### src/rtl/cache_bus_arbiter.sv
// Round-robin arbiter and transaction sequencer between the per-cache request
// ports and the single cache-memory bus controller, with a BUSY watchdog.
module cache_bus_arbiter #(
   parameter int CONNECTIONS = 2,
   parameter int ADDR_WIDTH  = 64,
   parameter int TIMEOUT     = 1024
) (
   input  logic                              clk,
   input  logic                              reset,
   input  logic [CONNECTIONS-1:0]            req_valid,
   input  logic [CONNECTIONS-1:0]            req_store,
   input  logic [CONNECTIONS*ADDR_WIDTH-1:0] req_addr,
   output logic [CONNECTIONS-1:0]            req_ready,
   input  logic                              snoop_busy,
   output logic                              grant_valid,
   input  logic                              grant_ready,
   output logic [$clog2(CONNECTIONS)-1:0]    grant_id,
   output logic                              grant_store,
   output logic [ADDR_WIDTH-1:0]             grant_addr,
   input  logic                              done,
   output logic                              busy,
   output logic                              timeout_err
);

   localparam int IDW = $clog2(CONNECTIONS);
   localparam int WDW = $clog2(TIMEOUT);

   typedef enum logic [1:0] {IDLE, ISSUE, BUSY} state_t;

   state_t         state;
   logic [IDW-1:0] last_id;
   logic [WDW-1:0] watchdog;
   logic [IDW-1:0] winner;
   logic           found;
   logic           accept;

   // Search begins one past the last completed requester and wraps modulo CONNECTIONS.
   always_comb begin
      int unsigned idx;
      found  = 1'b0;
      winner = '0;
      idx    = 0;
      for (int unsigned i = 0; i < CONNECTIONS; i++) begin
         idx = (32'(last_id) + 1 + i) % CONNECTIONS;
         if (!found && req_valid[idx]) begin
            found  = 1'b1;
            winner = IDW'(idx);
         end
      end
   end

   assign accept    = (state == IDLE) && !snoop_busy && found && !reset;
   assign req_ready = accept ? (CONNECTIONS'(1) << winner) : '0;

   always_ff @(posedge clk) begin
      if (reset) begin
         state       <= IDLE;
         grant_valid <= 1'b0;
         busy        <= 1'b0;
         timeout_err <= 1'b0;
         grant_id    <= '0;
         grant_store <= 1'b0;
         grant_addr  <= '0;
         last_id     <= IDW'(CONNECTIONS - 1);
         watchdog    <= '0;
      end else begin
         timeout_err <= 1'b0;
         case (state)
            IDLE: begin
               if (accept) begin
                  grant_id    <= winner;
                  grant_store <= req_store[winner];
                  grant_addr  <= req_addr[32'(winner)*ADDR_WIDTH +: ADDR_WIDTH];
                  grant_valid <= 1'b1;
                  busy        <= 1'b1;
                  state       <= ISSUE;
               end
            end
            ISSUE: begin
               if (grant_ready) begin
                  grant_valid <= 1'b0;
                  if (done) begin
                     busy    <= 1'b0;
                     last_id <= grant_id;
                     state   <= IDLE;
                  end else begin
                     watchdog <= '0;
                     state    <= BUSY;
                  end
               end
            end
            BUSY: begin
               if (done) begin
                  busy    <= 1'b0;
                  last_id <= grant_id;
                  state   <= IDLE;
               end else if (watchdog == WDW'(TIMEOUT - 1)) begin
                  busy        <= 1'b0;
                  timeout_err <= 1'b1;
                  last_id     <= grant_id;
                  state       <= IDLE;
               end else begin
                  watchdog <= watchdog + 1'b1;
               end
            end
            default: begin
               grant_valid <= 1'b0;
               busy        <= 1'b0;
               state       <= IDLE;
            end
         endcase
      end
   end

endmodule

### config.mk
export PLATFORM = ihp-sg13g2
export DESIGN_NAME = cache_bus_arbiter
export DESIGN_NICKNAME = d
export VERILOG_FILES = /design/src/rtl/cache_bus_arbiter.sv
export SDC_FILE = /design/constraint.sdc
export NUM_CORES = 1
export LEC_CHECK = 0
export BUFFER_PORTS_ARGS = -buffer_cell sg13g2_buf_2
export CAP_MARGIN = 20
export CORE_ASPECT_RATIO = 0.5
export CORE_MARGIN = 20
export CORE_UTILIZATION = 43
export CTS_BUF_LIST = sg13g2_buf_4 sg13g2_buf_8 sg13g2_buf_16
export CTS_CLUSTER_DIAMETER = 60
export DETAILED_ROUTE_END_ITERATION = 8
export PLACE_DENSITY = 0.75
export SYNTH_ARGS = -nofsm -noshare
export SYNTH_HDL_FRONTEND = slang
export SYNTH_SLANG_ARGS = --single-unit
### constraint.sdc
create_clock -name clk -period 1.25 [get_ports clk]
set_clock_uncertainty 0.05 [all_clocks]
set_input_delay 0.125 -clock clk [delete_from_list [all_inputs] [get_ports clk]]
set_output_delay 0.125 -clock clk [all_outputs]
set_load 0.02 [all_outputs]
==> parameters.txt, run 1 <==
Parameter                              Value

Outcome
  Result of the run    finished, violations left
  Violations in the final reports    fanout limit, setup timing

Drt
  Count of vias placed by the detailed router    5286
  Routed length on Metal2    15.2 mm
  Initial DRT Pass Iterations    4
  Metal4 wire len    3.03 mm
  Highest layer used for signal routing    Metal5
  Routed Antenna Nets    0
  DRC marker count from the first detailed-route iteration    475
  Routed wire length    28.0 mm
  Routed wire per std cell    32.4 µm
  Routed wire length on Metal3    9.76 mm
  Residual DRC    0
  Mean number of vias per cell    about 6.1

Synth
  Number of synthesized register bits    82
  Synthesis warning total    1
  Cell Area, Synth    between 7000 and 8000 µm²
  Synthesized area per cell    between 15 and 20 µm²
  Proportion of synthesized chip area in sequential cells    56.9%
  Number of distinct library cells after synthesis    30
  Cells after synthesis    402

Setup path
  Worst Path Arrival    roughly 1500 ps
  Kind of cell adding the most delay to the critical path    buffers and inverters
  Worst Setup Path Type    reg2reg
  CP peak stage delay    around 190 ps
  Crit-path most repeated cell    sg13g2_buf_1
  Endpoint type of the worst setup path    register
  Crit path max fanout    6
  Crit path buffers/inverters    4
  Cell with the largest stage delay on the worst path    sg13g2_dfrbpq_2
  Slack of the worst reg-to-reg path    -150 ps
  Ordered list of cells on the worst path    nor4_2 -> buf_1 -> and3_1 -> buf_8 -> buf_4 -> buf_1 -> a22oi_1 -> a21oi_1
  Worst endpoint required time    1360 ps
  CP startpoint kind    register

Placed design
  Routability congestion estimate    approximately 0.51
  Port Buffer Count    207
  Worst slack at placement    -10.4 ps
  Half-perimeter wire length of the detailed placement result    16.4 mm

CTS
  Number of H-tree levels    4
  Clock latency on the worst-skew pair    300 ps
  CTS tree    built
  Clock sink count    slightly above 80
  Worst-case clock buffer depth    2
  CTS clk-pin slew, worst paths    30 ps
  Clock Tree Root    sg13g2_buf_8
  CTS buffer count    17

Floorplanning
  Floorplan row count    23
  Die H    131 µm
  Horizontal die dimension    ~220 µm
  Initial Util    44.9%
  Num ports    ~210
  Tapcells    0
  Std-Cell Core Area    15700 µm²
  Die outline area    28900 µm²

Final layout
  Signed area change from the synthesized netlist to the final layout    80.7%
  Filler cell count    roughly 520
  Number of inserted diodes    0
  Sequential cell area in the final layout    approximately 4000 µm²
  Area of combinational cells with multiple inputs    2640 µm²
  Fraction of layout cells with a size suffix above 1    32.4%
  Nets@finish    989

Global routing
  Pin count of the biggest net entering global routing    17
  Vias in the first global route    4865
  Wire length of the first global-routing pass    37.2 mm
  Global routing usage summed across all routing layers    11.5%
  Antenna violations before repair    0
  Aggregate global routing overflow    0

Timing
  Final Slew Violations    0
  Unrepaired setup endpoints after global routing    yes
  Final hold violations    0
  Final period util    112%
  Worst-case headroom to the max-slew limit    around nine tenths
  Max Clock Freq    715 MHz
  Transition at the pin with the smallest max-transition slack    240 ps
  Tmin final    1400 ps
  Smallest setup slack after layout    -150 ps
  Max-fanout violation count    1
  Setup-failing EPs final    67

Power
  Largest voltage drop on the vdd net    about 9.8 mV
  Internal power consumption    about 6100 µW
  Leakage    0.332 µW
  Combinational fraction of design power    12.3%
  Pwr Density    ~600 nW/µm²
  Proportion of total power due to net switching    between 10% and 20%
  Clock power share    around two fifths
  Fraction of power consumed by sequential logic    49.5%
  Overall power consumption    7560 µW
  Sw power    roughly 1400 µW

Worst hold path
  Hold crit path type    in2reg

Flow run
  Max-Cap Viols    0
[cell usage after synthesis]
| cell | instances | share of area, % |
|---|---|---|
| sg13g2_a21oi_2 | 2 | 0.41 |
| sg13g2_or2_1 | 2 | 0.26 |
| sg13g2_dfrbpq_1 | 82 | 57 |
| sg13g2_buf_2 | 8 | 1.0 |
| sg13g2_buf_4 | 6 | 1.2 |
| sg13g2_a22oi_1 | 67 | 10 |
| sg13g2_nor2b_2 | 1 | 0.18 |
| sg13g2_nor2_2 | 1 | 0.15 |
| sg13g2_inv_1 | 7 | 0.54 |
| sg13g2_buf_8 | 6 | 2.0 |
| sg13g2_buf_1 | 14 | 1.4 |
| sg13g2_nand2_1 | 76 | 7.8 |
| sg13g2_nor2_1 | 4 | 0.41 |
| sg13g2_and3_1 | 2 | 0.36 |
| sg13g2_and4_1 | 2 | 0.41 |
| sg13g2_nand2b_1 | 4 | 0.51 |
| sg13g2_nor2b_1 | 3 | 0.39 |
| sg13g2_nand4_1 | 3 | 0.46 |
| sg13g2_mux2_1 | 1 | 0.26 |
| sg13g2_nor3_1 | 5 | 0.64 |
| sg13g2_mux2_2 | 1 | 0.28 |
| sg13g2_nand3_1 | 8 | 1.0 |
| sg13g2_and2_1 | 5 | 0.64 |
| sg13g2_o21ai_1 | 8 | 1.0 |
| sg13g2_nand3b_1 | 1 | 0.18 |
| sg13g2_a21o_1 | 4 | 0.72 |
| sg13g2_nor4_1 | 3 | 0.46 |
| sg13g2_tiehi | 1 | 0.10 |
| sg13g2_a21oi_1 | 72 | 9.3 |
| sg13g2_a221oi_1 | 3 | 0.62 |
[per-layer routing]
metal | track usage [%] | up-vias
Metal1 | - | 2357
Metal2 | 33.1 | 2550
Metal3 | 13.8 | 367
Metal4 | 1.31 | 12
Metal5 | 0 | -
[power groups by stage]
| stage | combinational [µW] | clock, µW | sequential, µW |
|---|---|---|---|
| floorplan | 212 | 0 | 3820 |
| global placement | 590 | 0 | 3760 |
| detailed placement | 598 | 0 | 3770 |
| CTS | 802 | 2880 | 3730 |
| global route | 979 | 3010 | 3750 |
| finish | 930 | 2880 | 3740 |
[stage by stage]
stage / utilization (%) / TNS (ps) / instances / instance area (µm²) / hold WS [ps]
final: 81.1 / -4030 / 864 / 12800 / 2.17
after detailed placement: 62.4 / -11.3 / 720 / 9820 / 241
after global placement: 62.4 / 0 / 720 / 9820 / 234
after floorplan: - / 0 / 483 / 7650 / 181
after CTS: 78.5 / -124 / 854 / 12300 / 0.224
after global routing: 81.1 / -6050 / 864 / 12800 / -4.57
[cell usage in the layout (no fill, tap or decap), drive strengths merged, types with 3 or more instances in the layout]
cell type / synthesis / layout
a22oi: 67 / 67
buf: 34 / 308
nor2: 5 / 5
a221oi: 3 / 3
a21o: 4 / 4
inv: 7 / 21
nor4: 3 / 3
nand4: 3 / 3
and2: 5 / 5
nand3: 8 / 8
nand2: 76 / 76
tiehi: 1 / 82
nor2b: 4 / 4
dfrbpq: 82 / 82
nor3: 5 / 5
o21ai: 8 / 8
nand2b: 4 / 4
dlygate4sd3: 0 / 93
a21oi: 74 / 74
[final cells by class]
cell class,count,share of cell area [%]
tie cells,82,4.66
inverters,7,0.299
multi-input cells,278,20.7
flip-flops and latches,82,31.5
clock inverters,14,0.597
repair buffers,384,36.4
clock buffers,17,5.87
[timing repair]
item	in CTS	in global routing
setup buffers	13	11
hold buffers	90	3
setup endpoints to repair	8	76
hold endpoints to repair	65	3
pin swaps	4	46
gates resized for setup	13	46
[worst register-to-register path, stage delays in order, from the launching register on]
cell and delay, ps:
sg13g2_dfrbpq_2 190, sg13g2_nor4_2 170, sg13g2_buf_1 120, sg13g2_and3_1 160
sg13g2_buf_8 110, sg13g2_buf_4 110, sg13g2_buf_1 120, sg13g2_a22oi_1 110
sg13g2_a21oi_1 130
[path summary, 6_finish.rpt]
path | from | end | cells after the start
hold / removal | req_addr[69] | grant_addr[5] | 3
setup / recovery | state[0] | grant_addr[40] | 8
setup reg to reg | state[0] | grant_addr[40] | 8
hold reg to reg | grant_valid | grant_valid | 2
[sequential cells by signal, indices dropped and copies added, names as in the netlist]
register / cells
grant_addr: 64
watchdog: 10
state: 2
busy: 1
grant_id: 1
grant_store: 1
grant_valid: 1
last_id: 1
timeout_err: 1
[logic make-up after synthesis]
| kind of cell | count (synthesis) | synth area share (%) |
|---|---|---|
| buf+inv | 41 | 6.24 |
| mux | 2 | 0.540 |
| compound gates | 156 | 22.3 |
| other cells | 1 | 0.103 |
| simple gates | 120 | 13.9 |
| flops | 82 | 56.9 |
No activity file was read; power rests on OpenSTA's default activity.
==> run 2: changes to the inputs <==
- PLACE_DENSITY: 0.75 -> 0.74
- SETUP_SLACK_MARGIN: default -> 0.4
==> parameters.txt, run 2 (synthesis gave the netlist of run 1 again) <==
Parameter                              Value

Outcome
  Result of the run    finished, violations left
  Violations in the final reports    fanout limit, setup timing

Global routing
  Wire length of the first global-routing pass    37.1 mm
  Antenna violations before repair    0
  Global routing usage summed across all routing layers    a little under an eighth
  Vias in the first global route    4973
  Aggregate global routing overflow    0
  Pin count of the biggest net entering global routing    17

Power
  Pwr Density    563 nW/µm²
  Clock power share    38.1%
  Fraction of power consumed by sequential logic    49.0%
  Sw power    1470 µW
  Leakage    slightly above 0.3 µW
  Combinational fraction of design power    13.0%
  Largest voltage drop on the vdd net    20.9 mV
  Proportion of total power due to net switching    19.2%
  Internal power consumption    6180 µW

Drt
  Routed wire per std cell    33.2 µm
  Mean number of vias per cell    roughly 6.2
  Routed length on Metal2    15.6 mm
  Count of vias placed by the detailed router    5422
  Routed Antenna Nets    0
  Metal4 wire len    3.63 mm
  Routed wire length    29.1 mm
  DRC marker count from the first detailed-route iteration    624
  Routed wire length on Metal3    9.87 mm
  Highest layer used for signal routing    Metal5
  Residual DRC    0
  Initial DRT Pass Iterations    4

Setup path
  Crit path buffers/inverters    10
  Endpoint type of the worst setup path    register
  Crit path max fanout    2
  Ordered list of cells on the worst path    nor4_2 -> nand2_2 -> buf_1 -> buf_1 -> buf_1 -> buf_1 -> buf_1 -> buf_1 -> buf_1 -> buf_1 -> buf_1 -> buf_1 -> a21oi_2 -> nor2_1
  CP peak stage delay    240 ps
  Terminus of the critical flop-to-flop path    grant_id
  Worst endpoint required time    ~1400 ps
  Crit-path most repeated cell    sg13g2_buf_1
  Cell with the largest stage delay on the worst path    sg13g2_nor4_2
  Worst Setup Path Type    reg2reg
  Reg-to-reg critical path startpoint    state[1]
  Kind of cell adding the most delay to the critical path    buffers and inverters
  CP startpoint kind    register
  Depth of the worst register-to-register path    14
  Slack of the worst reg-to-reg path    -290 ps
  Worst Path Arrival    approximately 1700 ps

Floorplanning
  Initial Util    44.9%
  Num ports    between 200 and 250
  Std-Cell Core Area    between 15000 and 20000 µm²
  Tapcells    0
  Floorplan row count    23
  Die H    131 µm
  Die outline area    28900 µm²
  Horizontal die dimension    221 µm

Timing
  Final period util    123%
  Worst-case headroom to the max-slew limit    90.4%
  Unrepaired setup endpoints after global routing    yes
  Final hold violations    0
  Final Slew Violations    0
  Setup-failing EPs final    69
  Max Clock Freq    649 MHz
  Max-fanout violation count    1
  Tmin final    ~1500 ps
  Transition at the pin with the smallest max-transition slack    ~240 ps
  Smallest setup slack after layout    -290 ps

CTS
  CTS tree    built
  Clock Tree Root    sg13g2_buf_8
  Clock sink count    82
  Number of H-tree levels    4
  CTS clk-pin slew, worst paths    30 ps
  Worst-case clock buffer depth    2
  CTS buffer count    17
  Clock latency on the worst-skew pair    300 ps

Final layout
  Fraction of layout cells with a size suffix above 1    43.6%
  Most frequent standard cell in the layout excluding fill and tap cells    sg13g2_buf_2
  Final instance area    13600 µm²
  Top register by number of flip-flops    grant_addr
  Commonest non-fill, non-tap cells in the layout    217 x sg13g2_buf_2, 85 x sg13g2_dlygate4sd3_1, 82 x sg13g2_tiehi, 76 x sg13g2_dfrbpq_1, 67 x sg13g2_a22oi_1
  Registers with the most flip-flops    grant_addr x64, watchdog x10, state x2
  Max reg flops    64
  Number of inserted diodes    0
  Signed area change from the synthesized netlist to the final layout    92.3%
  Nets@finish    1002

Placed design
  Half-perimeter wire length of the detailed placement result    16.5 mm
  Routability congestion estimate    0.556
  Cell Area, Placed    10100 µm²
  Worst slack at placement    -8.19 ps
  Port Buffer Count    roughly 210

Worst hold path
  Endpoint with the worst hold slack    grant_addr[40]
  Worst Hold Path Cells    3
  Hold crit path type    in2reg
  Origin of the worst min-delay path    req_addr[104]

Flow run
  Max-Cap Viols    0
## run 2: cell types whose count changed in the layout (fill, tap and decap cells not counted), sizes merged
cell	before	now
buf	308	329
dlygate4sd3	93	85
## run 2: worst max path at each step
stage	from	endpoint	slack [ps]	cells after the start
after floorplan	watchdog[0]	watchdog[2]	80	7
after CTS	state[0]	req_ready[1]	-130	6
after global placement	reset	grant_addr[10]	20	7
after global routing	state[1]	grant_id	-360	14
final	state[1]	grant_id	-290	14
after detailed placement	reset	grant_addr[23]	-8	7
## run 2: metal layers
layer,vias up,global-route usage [%]
Metal1,2383,-
Metal3,416,14.1
Metal2,2619,32.7
Metal4,4,1.06
Metal5,-,0
## run 2: worst register-to-register path, stage by stage, from the launching register on
cell and delay [ps]:
sg13g2_dfrbpq_2 180, sg13g2_nor4_2 240, sg13g2_nand2_2 110, sg13g2_buf_1 90, sg13g2_buf_1 70, sg13g2_buf_1 60
sg13g2_buf_1 70, sg13g2_buf_1 70, sg13g2_buf_1 70, sg13g2_buf_1 60, sg13g2_buf_1 60, sg13g2_buf_1 60
sg13g2_buf_1 70, sg13g2_a21oi_2 80, sg13g2_nor2_1 70
## run 2: cell type report
cell class / instances / area (µm²)
Timing Repair Buffer: 397 / 5130
Sequential cell: 82 / 4030
Multi-Input combinational cell: 278 / 2960
Fill cell: 434 / 2150
Clock buffer: 17 / 749
Tie cell: 82 / 595
Clock inverter: 14 / 76.2
Inverter: 7 / 38.1
## run 2: power groups by stage
stage | combinational, µW | sequential, µW | clock (µW)
2_1_floorplan | 277 | 3820 | 0
3_3_place_gp | 611 | 3770 | 0
3_5_place_dp | 619 | 3770 | 0
4_1_cts | 836 | 3740 | 2880
5_1_grt | 1040 | 3750 | 3030
6_report | 992 | 3740 | 2910
## run 2: what timing repair did
action / CTS / global route
pin swaps: 10 / 43
endpoints found under the setup margin: 84 / 84
endpoints found under the hold margin: 65 / 0
hold buffers: 85 / 0
resized for setup: 44 / 70
setup buffers: 22 / 16
## run 2: metrics by stage
stage               power, µW  std cells  util [%]  TNS [ps]  hold WS (ps)
detailed placement       4390        723      64.1     -13.3           240
CTS                      7460        861      81.3     -3890         0.833
floorplan                4100        483         -         0           174
global placement         4380        723      64.1         0           238
finish                   7650        877      86.3     -8820          7.33
global route             7820        877      86.3    -15340         -5.83
==> run 3: changes to the inputs <==
- MAX_ROUTING_LAYER: default -> Metal4
==> parameters.txt, run 3 (synthesis gave the netlist of run 1 again) <==
Parameter                              Value

Drt
  Routed wire length    roughly 29 mm
  Routed wire length on Metal3    9.69 mm
  Mean number of vias per cell    between 6 and 7
  Routed wire per std cell    33.4 µm
  Residual DRC    0
  Routed length on Metal2    15.6 mm
  Initial DRT Pass Iterations    5
  Metal4 wire len    4.04 mm
  DRC marker count from the first detailed-route iteration    607
  Count of vias placed by the detailed router    5434
  Routed Antenna Nets    0

Power
  Internal power consumption    6180 µW
  Sw power    1460 µW
  Largest voltage drop on the vdd net    between 6 and 7 mV
  Fraction of power consumed by sequential logic    49.0%
  Proportion of total power due to net switching    19.1%
  Clock power share    38.0%
  Pwr Density    563 nW/µm²
  Combinational fraction of design power    13.0%
  Leakage    0.315 µW

Timing
  Transition at the pin with the smallest max-transition slack    about 230 ps
  Worst-case headroom to the max-slew limit    90.9%
  Max Clock Freq    649 MHz
  Total Negative Setup Slacks    -6740 ps
  Setup-failing EPs final    70
  Smallest hold slack    16.9 ps
  Unrepaired setup endpoints after global routing    yes
  Smallest setup slack after layout    -290 ps
  Final hold violations    0
  Max-fanout violation count    1
  Final Slew Violations    0
  Final period util    123%
  Tmin final    1540 ps

CTS
  Clock Tree Root    sg13g2_buf_8
  CTS tree    built
  CTS buffer count    17
  Number of H-tree levels    4
  Clock latency on the worst-skew pair    300 ps
  Clock sink count    82
  CTS clk-pin slew, worst paths    30 ps
  Worst-case clock buffer depth    2

Final layout
  Fraction of layout cells with a size suffix above 1    43.6%
  Top register by number of flip-flops    grant_addr
  Filler cell count    between 400 and 500
  Area of combinational cells with multiple inputs    between 2000 and 3000 µm²
  Number of inserted diodes    0
  Commonest non-fill, non-tap cells in the layout    217 x sg13g2_buf_2, 85 x sg13g2_dlygate4sd3_1, 82 x sg13g2_tiehi, 76 x sg13g2_dfrbpq_1, 67 x sg13g2_a22oi_1
  Registers with the most flip-flops    grant_addr x64, watchdog x10, state x2
  Nets@finish    1002
  Most frequent standard cell in the layout excluding fill and tap cells    sg13g2_buf_2
  Sequential cell area in the final layout    4030 µm²
  Signed area change from the synthesized netlist to the final layout    92.2%
  Max reg flops    64

Placed design
  Port Buffer Count    207
  Routability congestion estimate    0.693
  Half-perimeter wire length of the detailed placement result    16.5 mm

Floorplanning
  Die outline area    28900 µm²
  Floorplan row count    23
  Die H    131 µm
  Horizontal die dimension    approximately 220 µm
  Initial Util    44.9%
  Std-Cell Core Area    15700 µm²
  Num ports    208
  Tapcells    0

Setup path
  Slack of the worst reg-to-reg path    -290 ps
  Worst Path Arrival    1660 ps
  Crit path max fanout    2
  CP startpoint kind    register
  Terminus of the critical flop-to-flop path    grant_id
  Depth of the worst register-to-register path    14
  Worst endpoint required time    roughly 1400 ps
  Worst Setup Path Type    reg2reg
  Origin of the worst setup path    state[1]
  Endpoint type of the worst setup path    register
  Reg-to-reg critical path startpoint    state[1]

Global routing
  Global routing usage summed across all routing layers    15.8%
  Antenna violations before repair    0
  Vias in the first global route    4993
  Aggregate global routing overflow    0
  Wire length of the first global-routing pass    37.2 mm
  Pin count of the biggest net entering global routing    17

Worst hold path
  Worst Hold Path Cells    3
  Hold crit path type    in2reg
  Origin of the worst min-delay path    req_addr[77]
  Endpoint with the worst hold slack    grant_addr[13]

Outcome
  Violations in the final reports    fanout limit, setup timing
  Result of the run    finished, violations left

Flow run
  Max-Cap Viols    0
## run 3: cell count changes in the layout (fill, tap and decap cells not counted)
cell,delta
sg13g2_buf_8,-1
sg13g2_buf_4,+1
## run 3: worst max-delay path by stage
stage,depth (start not counted),endpoint
floorplan,7,watchdog[2]
global placement,7,grant_addr[10]
detailed placement,7,grant_addr[23]
CTS,6,req_ready[1]
global route,14,grant_id
finish,14,grant_id
## run 3: worst max-delay path: stages (launching register included)
cell and delay (ps):
sg13g2_dfrbpq_2 180, sg13g2_nor4_2 230, sg13g2_nand2_2 90, sg13g2_buf_1 80, sg13g2_buf_1 70, sg13g2_buf_1 70, sg13g2_buf_1 70, sg13g2_buf_1 60
sg13g2_buf_1 70, sg13g2_buf_1 80, sg13g2_buf_1 80, sg13g2_buf_1 80, sg13g2_buf_1 80, sg13g2_a21oi_2 70, sg13g2_nor2_1 50
## run 3: repair_timing
item	4_1_cts	5_1_grt
pin swaps	10	43
setup endpoints to repair	84	84
hold buffers	85	0
gates resized for setup	44	69
hold endpoints to repair	65	0
setup buffers	22	16
## run 3: power by group through the flow
stage                     registers, µW  clock network, µW  logic, µW
after floorplan                    3820                  0        277
after global placement             3770                  0        611
after detailed placement           3770                  0        619
after CTS                          3740               2880        836
after global routing               3750               3030       1040
final                              3750               2900        990
## run 3: stage by stage
step,instances,power (µW),setup slack [ps],utilization (%),cell area (µm²)
after global placement,723,4380,23.0,64.1,10100
after global routing,877,7820,-353,86.3,13600
after detailed placement,723,4390,-8.19,64.1,10100
final,877,7640,-290,86.3,13600
after floorplan,483,4100,83.3,-,8290
after CTS,861,7460,-126,81.3,12800
## run 3: cell type report
| type | count | share of cell area [%] |
|---|---|---|
| Timing Repair Buffer | 397 | 37.8 |
| Clock buffer | 17 | 5.52 |
| Inverter | 7 | 0.281 |
| Clock inverter | 14 | 0.561 |
| Multi-Input combinational cell | 278 | 21.8 |
| Sequential cell | 82 | 29.7 |
| Tie cell | 82 | 4.38 |
## run 3: layer usage
metal	share of wire (%)	global-route usage (%)
Metal2	53	32.7
Metal4	14	0.957
Metal3	33	14.1
Metal5	0	-
